## config.mk

```make
export PLATFORM = asap7
export DESIGN_NAME = multi_bit_demultiplexer_4way_buffered
export DESIGN_NICKNAME = d
export VERILOG_FILES = /design/src/rtl/multi_bit_demultiplexer_4way_buffered.sv
export SDC_FILE = /design/constraint.sdc
export NUM_CORES = 1
export LEC_CHECK = 0
export BUFFER_PORTS_ARGS = -buffer_cell BUFx2_ASAP7_75t_R
export CORE_MARGIN = 2.5
export CORE_UTILIZATION = 55
export CORNER = TC
export CTS_CLUSTER_SIZE = 10
export DETAILED_ROUTE_END_ITERATION = 8
export PLACE_DENSITY = 0.84
export SYNTH_ARGS = -nofsm -noshare
export SYNTH_HDL_FRONTEND = slang
export SYNTH_SLANG_ARGS = --single-unit
```

## constraint.sdc

```tcl
# times in ps, capacitances in fF
create_clock -name clk -period 406 [get_ports clk]
set_input_delay 20.3 -clock clk [delete_from_list [all_inputs] [get_ports clk]]
set_output_delay 20.3 -clock clk [all_outputs]
set_load 2 [all_outputs]
```

## src/rtl/multi_bit_demultiplexer_4way_buffered.sv

```systemverilog
// -----------------------------------------------------------------------------
// multi_bit_demultiplexer_4way_buffered
//
// Routes one WIDTH-bit word into one of four buffered output lanes (A/B/C/D)
// chosen by a 2-bit select. Each lane owns a single-entry holding register
// with a valid/ready handshake toward its consumer. The producer is stalled
// only when the lane it targets is still occupied and not draining this cycle.
//
// Ports:
//   clk                    rising-edge clock
//   reset_n                asynchronous active-low reset
//   in      [WIDTH-1:0]    data word to route
//   S       [1:0]          lane select: 00=A, 01=B, 10=C, 11=D
//   in_valid               producer presents in/S this cycle
//   in_ready               block accepts in/S this cycle (combinational)
//   A..D    [WIDTH-1:0]    lane holding registers
//   A_valid..D_valid       lane holds an undelivered word
//   A_ready..D_ready       consumer takes the lane word this cycle
//   busy                   OR of all lane valid flags
//   count   [COUNT_WIDTH-1:0] accepted words, wrapping modulo 2^COUNT_WIDTH
// -----------------------------------------------------------------------------
module multi_bit_demultiplexer_4way_buffered #(
    parameter int WIDTH       = 1,
    parameter int COUNT_WIDTH = 8
) (
    input  logic                   clk,
    input  logic                   reset_n,
    input  logic [WIDTH-1:0]       in,
    input  logic [1:0]             S,
    input  logic                   in_valid,
    output logic                   in_ready,
    output logic [WIDTH-1:0]       A,
    output logic [WIDTH-1:0]       B,
    output logic [WIDTH-1:0]       C,
    output logic [WIDTH-1:0]       D,
    output logic                   A_valid,
    output logic                   B_valid,
    output logic                   C_valid,
    output logic                   D_valid,
    input  logic                   A_ready,
    input  logic                   B_ready,
    input  logic                   C_ready,
    input  logic                   D_ready,
    output logic                   busy,
    output logic [COUNT_WIDTH-1:0] count
);

    logic [WIDTH-1:0]       laneData_q [4];
    logic [WIDTH-1:0]       laneData_d [4];
    logic [3:0]             laneValid_q;
    logic [3:0]             laneValid_d;
    logic [3:0]             laneReady;
    logic [COUNT_WIDTH-1:0] count_q;
    logic [COUNT_WIDTH-1:0] count_d;
    logic                   accept;

    assign laneReady = {D_ready, C_ready, B_ready, A_ready};

    // A lane can take a new word when it is empty or is being drained on
    // this same edge; depends only on S, lane flags and consumer readies.
    assign in_ready = !laneValid_q[S] || laneReady[S];
    assign accept   = in_valid && in_ready;

    // Next-state for every lane: a load into the lane wins over a drain so a
    // lane can be emptied and refilled on one edge. Data only moves on a load.
    always_comb begin
        laneValid_d = laneValid_q;
        for (int i = 0; i < 4; i++) begin
            laneData_d[i] = laneData_q[i];
            if (accept && (S == 2'(i))) begin
                laneValid_d[i] = 1'b1;
                laneData_d[i]  = in;
            end else if (laneValid_q[i] && laneReady[i]) begin
                laneValid_d[i] = 1'b0;
            end
        end
        count_d = accept ? count_q + 1'b1 : count_q;
    end

    // Lane registers and transfer counter; reset clears everything at once.
    always_ff @(posedge clk or negedge reset_n) begin
        if (!reset_n) begin
            for (int i = 0; i < 4; i++) begin
                laneData_q[i] <= '0;
            end
            laneValid_q <= '0;
            count_q     <= '0;
        end else begin
            for (int i = 0; i < 4; i++) begin
                laneData_q[i] <= laneData_d[i];
            end
            laneValid_q <= laneValid_d;
            count_q     <= count_d;
        end
    end

    assign A       = laneData_q[0];
    assign B       = laneData_q[1];
    assign C       = laneData_q[2];
    assign D       = laneData_q[3];
    assign A_valid = laneValid_q[0];
    assign B_valid = laneValid_q[1];
    assign C_valid = laneValid_q[2];
    assign D_valid = laneValid_q[3];
    assign busy    = |laneValid_q;
    assign count   = count_q;

endmodule
```

==> results.sh, run 1 <==
export IMPL_r2r_slack_ps=154
export IMPL_routabilityCongestion=0.527
export IMPL_cts_sinks=16
export IMPL_hold_violations=0
export IMPL_wirelength_um=259
export IMPL_cts_tree="done"
export IMPL_status="completed"
export IMPL_detail_route_first_pass_iterations=4
export IMPL_synthArstFlopShare=1.00
export IMPL_slowest_delay_ps=70
export IMPL_synthTopCellsByArea="DFFASRHQNx1, XNOR2x1, INVx1"
export IMPL_slew_viol_final=0
export IMPL_antenna_cells=0
export IMPL_max_freq_mhz=3610
export IMPL_fin_crit_ps=277
export IMPL_port_buffers=27
export IMPL_multi_input_area_um2=4.80
export IMPL_synth_most_common_cell="INVx1"
export IMPL_drive_gt1_frac=0.368
export IMPL_start_util=0.603
export IMPL_place_hpwl_um=218
export IMPL_drc=0
export IMPL_synth_comb_area_leader="simple AND/OR/NAND/NOR gates"
export IMPL_wl_per_cell_um=1.54
export IMPL_first_global_vias=809
export IMPL_synth_xor_xnor_area_share=0.101
export IMPL_fillerInstances=96
export IMPL_synth_top_cell_by_area="DFFASRHQNx1"
export IMPL_hp_class="input pin to flop"
export IMPL_grt_max_degree=17
export IMPL_maxSlewHeadroom=0.785
export IMPL_fin_tns_setup_ps=0
export IMPL_fin_skew_ps=3.04
export IMPL_synth_avg_cell_area_um2=0.142
export IMPL_coreArea_um2=20.1
export IMPL_routed_via_density=5.30
export IMPL_ir_drop_v=0.00397
export IMPL_crit_path_cell_trace="OR3x1 > OA211x2 > AO21x1 > BUFx2"
export IMPL_rows=16
export IMPL_r2r_start="laneValid_q[0]"
export IMPL_ios=28
export IMPL_ys_types=21
export IMPL_tightest_slew_ps=68.7
export IMPL_netlist_area_um2=12.1
export IMPL_ff_latch_area_um2=6.07
export IMPL_numCtsBuffers=3
export IMPL_die_w_um=9.69
export IMPL_power_leakage_nw=10.2
export IMPL_die_area_um2=93.9
export IMPL_crit_type="flop to output pin"
export IMPL_startpoint="laneValid_q[1]"
export IMPL_synth_fa_ha_area_frac=0
export IMPL_root_buffer="BUFx2"
export IMPL_worstSetupEndpoint="in_ready"
export IMPL_gr_total_overflow=0
export IMPL_crit_required_ps=386
export IMPL_via_count=890
export IMPL_ff2ff_path_depth=5
export IMPL_clk_pin_slew_ps=26
export IMPL_area_delta_synth_final_pct=34.2
export IMPL_synth_seq_cells=16
export IMPL_clk_path_buf_depth=2
export IMPL_grt_usage=0.0335
export IMPL_synth_compound_area_share=0.106
export IMPL_htreeDepth=1
export IMPL_fin_nets=148
export IMPL_synth_top_cell_area_share=0.501
export IMPL_power_density_nw_per_um2=10300
export IMPL_p_total_uw=167
export IMPL_layout_cells_non_filler=168
export IMPL_drv_cap=0
export IMPL_ys_warn_count=1
export IMPL_critPathArrivalTime_ps=257
export IMPL_post_place_ws_ps=152
export IMPL_synthTopCellsByCount="INVx1, DFFASRHQNx1, AO21x1, XNOR2x1, NOR2x1"
export IMPL_place_inst=157
export IMPL_setup_ws_ps=129
export IMPL_grt_pass1_wl_um=405
export IMPL_wl_m4_um=45
export IMPL_slowest_stage="DFFASRHQNx1"
export IMPL_crit_path_start_kind="flop"
export IMPL_clock_latency_ps=43
export IMPL_synth_simple_area_share=0.189
export IMPL_netlist_instances=85
export IMPL_wl_m3_um=120
export IMPL_rsz0062_at_grt="no"
export IMPL_yosysSeqAreaShare=0.501
export IMPL_synth_ff_type="DFFASRHQNx1"
export IMPL_setup_violations=0
export IMPL_wl_m2_um=83
export IMPL_post_route_period_util=0.683
export IMPL_die_y_um=9.69
export IMPL_worstPathMaxFanout=9
export IMPL_end_kind="output pin"
export IMPL_antenna_left=0
export IMPL_rr_endpoint="count[6]"
export IMPL_drt_iter0_drc=8
export IMPL_hold_ws_ps=7.37
-- power breakdown --
part           internal, mW  switching, mW
Sequential           0.0619         0.0140
Combinational        0.0339         0.0353
Clock               0.00769         0.0137
-- stage by stage --
| stage | instance area [µm²] | util |
|---|---|---|
| floorplan | 12.8 | - |
| global placement | 15.4 | 0.770 |
| detailed placement | 15.4 | 0.770 |
| CTS | 16.2 | 0.806 |
| global route | 16.2 | 0.810 |
| finish | 16.2 | 0.810 |
-- sequential cells by signal, summed over array words and instances (netlist names) --
signal,cells
count,8
B,1
C,1
A,1
laneValid_q,4
D,1
-- repair_timing --
item	in CTS	in global routing
endpoints found under the hold margin	22	1
setup buffers	0	0
gates resized for setup	0	0
hold buffers	7	1
-- per-layer routing --
layer | share of wire | GRT usage | up-vias
M1 | - | - | 346
M2 | 0.32 | 0.0611 | 467
M3 | 0.46 | 0.0620 | 63
M4 | 0.17 | 0.0292 | 14
M5 | 0.039 | 0.0131 | 0
M6 | 0 | 0 | 0
M7 | 0 | 0 | -
-- kinds of logic (layout without fill, tap and decap cells) --
group	Yosys count	after routing
xor+xnor	7	7
flops	16	16
compound gates	13	13
other cells	1	16
simple gates	24	24
buf+inv	24	60
-- cell usage in the layout, fill, tap and decap left out, types with 3 or more instances in the layout --
master	n
AND3x1	4
NOR2x1	5
AO21x1	7
TIEHIx1	16
AND4x1	3
XNOR2x1	7
AND4x2	4
DFFASRHQNx1	16
INVx1	21
BUFx2	38
-- worst min-delay path by stage --
| stage | end | cells past startpoint | startpoint |
|---|---|---|---|
| after CTS | laneValid_q[0] | 3 | A_ready |
| after global placement | count[2] | 1 | reset_n |
| after global routing | count[0] | 3 | in_valid |
| after floorplan | A | 0 | reset_n |
| final | count[0] | 3 | in_valid |
| after detailed placement | count[1] | 1 | reset_n |
-- worst max-delay path: cells and delay by family (launching register included) --
kind	cells	cell delay [ps]
flops	1	70
simple gates	1	32
compound gates	2	78
buf+inv	1	33
-- cell type report --
type                       count  area share
tap                           32      0.0575
multi-input combinational     44       0.295
inverter                      22      0.0601
sequential                    16       0.373
tie                           16      0.0431
timing repair buffer          35       0.157
clock buffer                   3      0.0135
Note: power is estimated with default switching activity, not from simulation.
==> run 2: changes to the inputs <==
Settings changed: CORE_UTILIZATION 55 to 46, PLACE_DENSITY 0.84 to 0.76.
Clock period 406 ps to 235 ps, I/O delays scaled along.
==> results.sh, run 2 (same netlist as run 1, synthesis figures left out) <==
export IMPL_setup_violations=6
export IMPL_grt_pass1_wl_um=442
export IMPL_p_total_uw=310
export IMPL_grt_usage=0.0342
export IMPL_rsz0062_at_grt="yes"
export IMPL_power_leakage_nw=12.2
export IMPL_pwr_share_comb=0.464
export IMPL_antenna_cells=0
export IMPL_clock_latency_ps=42
export IMPL_hold_ws_ps=-0.0318
export IMPL_crit_type="flop to output pin"
export IMPL_status="finished with violations"
export IMPL_switching_share=0.372
export IMPL_port_buffers=27
export IMPL_ff2ff_path_depth=6
export IMPL_htreeDepth=1
export IMPL_rows=18
export IMPL_p_seq_frac=0.418
export IMPL_clk_path_buf_depth=2
export IMPL_power_density_nw_per_um2=17500
export IMPL_cts_tree="done"
export IMPL_die_w_um=10.1
export IMPL_pwr_share_clk=0.118
export IMPL_post_route_period_util=1.03
export IMPL_cts_sinks=16
export IMPL_fillerInstances=138
export IMPL_largest_reg_flops=8
export IMPL_hp_class="input pin to async pin"
export IMPL_numCtsBuffers=3
export IMPL_tightest_slew_ps=66.2
export IMPL_worstSetupEndpoint="in_ready"
export IMPL_gr_usage_m3=0.0697
export IMPL_gr_total_overflow=0
export IMPL_setup_ws_ps=-6.03
export IMPL_violations="negative hold slack, negative setup slack"
export IMPL_root_buffer="BUFx2"
export IMPL_coreArea_um2=24.7
export IMPL_grtUsagem4=0.0152
export IMPL_drive_gt1_frac=0.459
export IMPL_via_count=956
export IMPL_startpoint="laneValid_q[1]"
export IMPL_internal_power_uw=195
export IMPL_ios=28
export IMPL_fin_crit_ps=241
export IMPL_final_common_cell="BUFx2"
export IMPL_detail_route_first_pass_iterations=2
export IMPL_r2r_slack_ps=-5
export IMPL_routabilityCongestion=0.457
export IMPL_max_freq_mhz=4150
export IMPL_area_delta_synth_final_pct=46.5
export IMPL_crit_required_ps=223
export IMPL_mostFrequentLayoutCells="BUFx2, INVx1, DFFASRHQNx1, TIEHIx1, BUFx3"
export IMPL_rr_endpoint="count[6]"
export IMPL_grt_util_m2=0.0585
export IMPL_die_y_um=10.1
export IMPL_maxSlewHeadroom=0.793
export IMPL_ir_drop_v=0.00966
export IMPL_fin_nets=160
export IMPL_wl_per_cell_um=1.46
export IMPL_first_global_vias=934
export IMPL_antenna_left=0
export IMPL_worstPathMaxFanout=6
export IMPL_p_switching_uw=115
export IMPL_fin_skew_ps=2.36
export IMPL_crit_path_start_kind="flop"
export IMPL_hold_violations=1
export IMPL_r2r_start="laneValid_q[1]"
export IMPL_clk_pin_slew_ps=27
export IMPL_critPathArrivalTime_ps=229
export IMPL_drt_iter0_drc=2
export IMPL_end_kind="output pin"
export IMPL_die_area_um2=103
export IMPL_wirelength_um=268
export IMPL_routed_via_density=5.20
export IMPL_busiest_layer="M3"
export IMPL_drc=0
export IMPL_drv_cap=0
export IMPL_slew_viol_final=0
export IMPL_start_util=0.491
export IMPL_place_hpwl_um=224
export IMPL_utilization=0.719
export IMPL_grt_max_degree=17
run 2: cell count changes in the layout (fill, tap and decap cells not counted), moves of 2 or more:
cell	before	now
BUFx3	0	12
AND3x1	4	2
AND3x2	0	2
INVx1	21	19
INVx2	1	3
run 2: power groups by stage:
| stage | combinational [mW] | clock, mW | sequential [mW] |
|---|---|---|---|
| after floorplan | 0.0829 | 0 | 0.132 |
| after global placement | 0.139 | 0 | 0.131 |
| after detailed placement | 0.141 | 0 | 0.132 |
| after CTS | 0.146 | 0.0371 | 0.130 |
| after global routing | 0.152 | 0.0403 | 0.132 |
| final | 0.144 | 0.0366 | 0.129 |
run 2: worst min-delay path by stage:
stage                  from        to  slack [ps]
floorplan           reset_n         A          -9
global placement    reset_n  count[6]          22
detailed placement  reset_n  count[4]          22
CTS                 reset_n  count[4]         0.9
global route        reset_n  count[4]         0.7
finish              reset_n  count[4]       -0.03
run 2: per-layer routing:
layer,part of all wire,wire length [µm],vias up
M1,-,-,370
M2,0.29,79,508
M3,0.50,133,53
M4,0.093,25,25
M5,0.11,30,0
M6,0,0,0
M7,0,0,-
run 2: area by class of cell:
cell class / count / area [µm²] / share of cell area
Tie cell: 16 / 0.700 / 0.0395
Sequential cell: 16 / 6.07 / 0.342
Tap cell: 36 / 1.05 / 0.0592
Clock buffer: 3 / 0.219 / 0.0123
Inverter: 22 / 1.01 / 0.0567
Timing Repair Buffer: 47 / 3.67 / 0.207
Multi-Input combinational cell: 44 / 5.02 / 0.283
run 2: what timing repair did:
item,CTS,global route
pin swaps,3,1
hold buffers,8,0
endpoints found under the setup margin,9,6
endpoints found under the hold margin,24,0
gates resized for setup,3,0
setup buffers,2,1
run 2: metrics by stage:
step	worst slack (ps)	TNS, ps	std cells	cell area (µm²)
after floorplan	-3.41	-6.63	100	13.0
after global placement	-1.89	-4.94	170	16.6
after detailed placement	-6.21	-22.9	170	16.6
after CTS	-7.32	-31.0	183	17.6
after global routing	-13.9	-60.7	184	17.7
final	-6.03	-26.0	184	17.7
run 2: critical path, cell delays in order (launching register included):
cell	delay, ps
DFFASRHQNx1	63
OR3x1	31
OA211x2	37
AO21x2	34
BUFx6f	21
==> run 3: changes to the inputs <==
==> constraint.sdc (replaced) <==
# times in ps, capacitances in fF
create_clock -name clk -period 235 [get_ports clk]
set_input_delay 35.25 -clock clk [delete_from_list [all_inputs] [get_ports clk]]
set_output_delay 35.25 -clock clk [all_outputs]
set_load 2 [all_outputs]
==> results.sh, run 3 (same netlist as run 1, synthesis figures left out) <==
export IMPL_first_global_vias=838
export IMPL_grt_pass1_wl_um=412
export IMPL_max_freq_mhz=3850
export IMPL_via_count=906
export IMPL_clk_path_buf_depth=2
export IMPL_crit_path_start_kind="flop"
export IMPL_routed_via_density=5.12
export IMPL_numCtsBuffers=3
export IMPL_tightest_slew_ps=68.5
export IMPL_ir_drop_v=0.0103
export IMPL_setup_violations=9
export IMPL_fin_nets=153
export IMPL_final_common_cell="BUFx2"
export IMPL_clock_latency_ps=43
export IMPL_die_area_um2=103
export IMPL_grt_usage=0.0323
export IMPL_crit_required_ps=200
export IMPL_cts_tree="done"
export IMPL_root_buffer="BUFx2"
export IMPL_fillerInstances=135
export IMPL_hp_class="input pin to async pin"
export IMPL_hold_ws_ps=8.65
export IMPL_end_kind="output pin"
export IMPL_drv_cap=0
export IMPL_clk_pin_slew_ps=27
export IMPL_gr_total_overflow=0
export IMPL_worstPathMaxFanout=2
export IMPL_startpoint="laneValid_q[1]"
export IMPL_power_density_nw_per_um2=17900
export IMPL_rsz0062_at_grt="yes"
export IMPL_slowest_delay_ps=64
export IMPL_slew_viol_final=0
export IMPL_crit_type="flop to output pin"
export IMPL_antenna_cells=0
export IMPL_multi_input_area_um2=5.02
export IMPL_mostFrequentLayoutCells="BUFx2, INVx1, DFFASRHQNx1, TIEHIx1, BUFx3"
export IMPL_wirelength_um=262
export IMPL_wl_per_cell_um=1.48
export IMPL_detail_route_first_pass_iterations=2
export IMPL_utilization=0.697
export IMPL_fin_skew_ps=3.13
export IMPL_drt_iter0_drc=4
export IMPL_grt_max_degree=17
export IMPL_area_delta_synth_final_pct=42.2
export IMPL_slowest_stage="DFFASRHQNx1"
export IMPL_port_buffers=27
export IMPL_violations="negative setup slack"
export IMPL_hold_violations=0
export IMPL_critPathArrivalTime_ps=225
export IMPL_cts_sinks=16
export IMPL_ios=28
export IMPL_fin_crit_ps=260
export IMPL_largest_reg_flops=8
export IMPL_ff_latch_area_um2=6.07
export IMPL_antenna_left=0
export IMPL_htreeDepth=1
export IMPL_r2r_start="laneValid_q[1]"
export IMPL_power_leakage_nw=11.6
export IMPL_die_y_um=10.1
export IMPL_place_hpwl_um=222
export IMPL_maxSlewHeadroom=0.786
export IMPL_coreArea_um2=24.7
export IMPL_routabilityCongestion=0.460
export IMPL_start_util=0.491
export IMPL_die_w_um=10.1
export IMPL_post_route_period_util=1.11
export IMPL_setup_ws_ps=-24.8
export IMPL_drive_gt1_frac=0.433
export IMPL_rows=18
export IMPL_status="finished with violations"
export IMPL_crit_path_cell_trace="OR3x1 > OA211x2 > AO21x2 > BUFx6f"
export IMPL_post_place_ws_ps=-6.79
export IMPL_drc=0
## run 3: cell type report
class                   count  share of cell area
flip-flops and latches     16               0.353
multi-input cells          44               0.292
repair buffers             40               0.183
well taps                  36              0.0610
inverters                  22              0.0585
tie cells                  16              0.0407
clock buffers               3              0.0127
## run 3: metrics by stage
stage	cells	instance area [µm²]	power (mW)	setup TNS, ps
after global routing	177	17.2	0.320	-126
after floorplan	100	13.0	0.215	-6.63
after global placement	170	16.6	0.271	-5.72
after CTS	176	17.1	0.311	-69.9
after detailed placement	170	16.6	0.273	-25.2
final	177	17.2	0.308	-80.0
## run 3: power by group
group | switching (mW) | internal, mW
Combinational | 0.0685 | 0.0727
Sequential | 0.0224 | 0.107
Clock | 0.0237 | 0.0133
Total | 0.115 | 0.193
## run 3: critical path: cells and delay by family, from the launching register on
| family | cells | cell delay, ps |
|---|---|---|
| AO/OA/AOI/OAI | 2 | 67 |
| flip-flops | 1 | 64 |
| AND/OR/NAND/NOR | 1 | 31 |
| buffers and inverters | 1 | 19 |
## run 3: worst paths after layout
path,to,slack (ps),depth (start not counted)
worst max-delay path,in_ready,-25,4
worst min-delay path,C,9,2
worst max register to register,count[6],-9,6
worst min register to register,count[7],57,1
max in group asynchronous,laneValid_q[1],206,2
min in group clk,laneValid_q[1],14,3
## run 3: repair_timing
item | CTS | global route
hold endpoints to repair | 17 | 0
pin swaps | 1 | 1
gates resized for setup | 3 | 0
setup endpoints to repair | 9 | 10
setup buffers | 1 | 1
hold buffers | 2 | 0
## run 3: routing by layer
layer | routed length [µm] | global-route usage | vias to the layer above
M5 | 26 | 0.0199 | 0
M1 | - | - | 356
M2 | 76 | 0.0518 | 481
M7 | 0 | 0 | -
M6 | 0 | 0 | 0
M4 | 22 | 0.0164 | 25
M3 | 137 | 0.0697 | 44
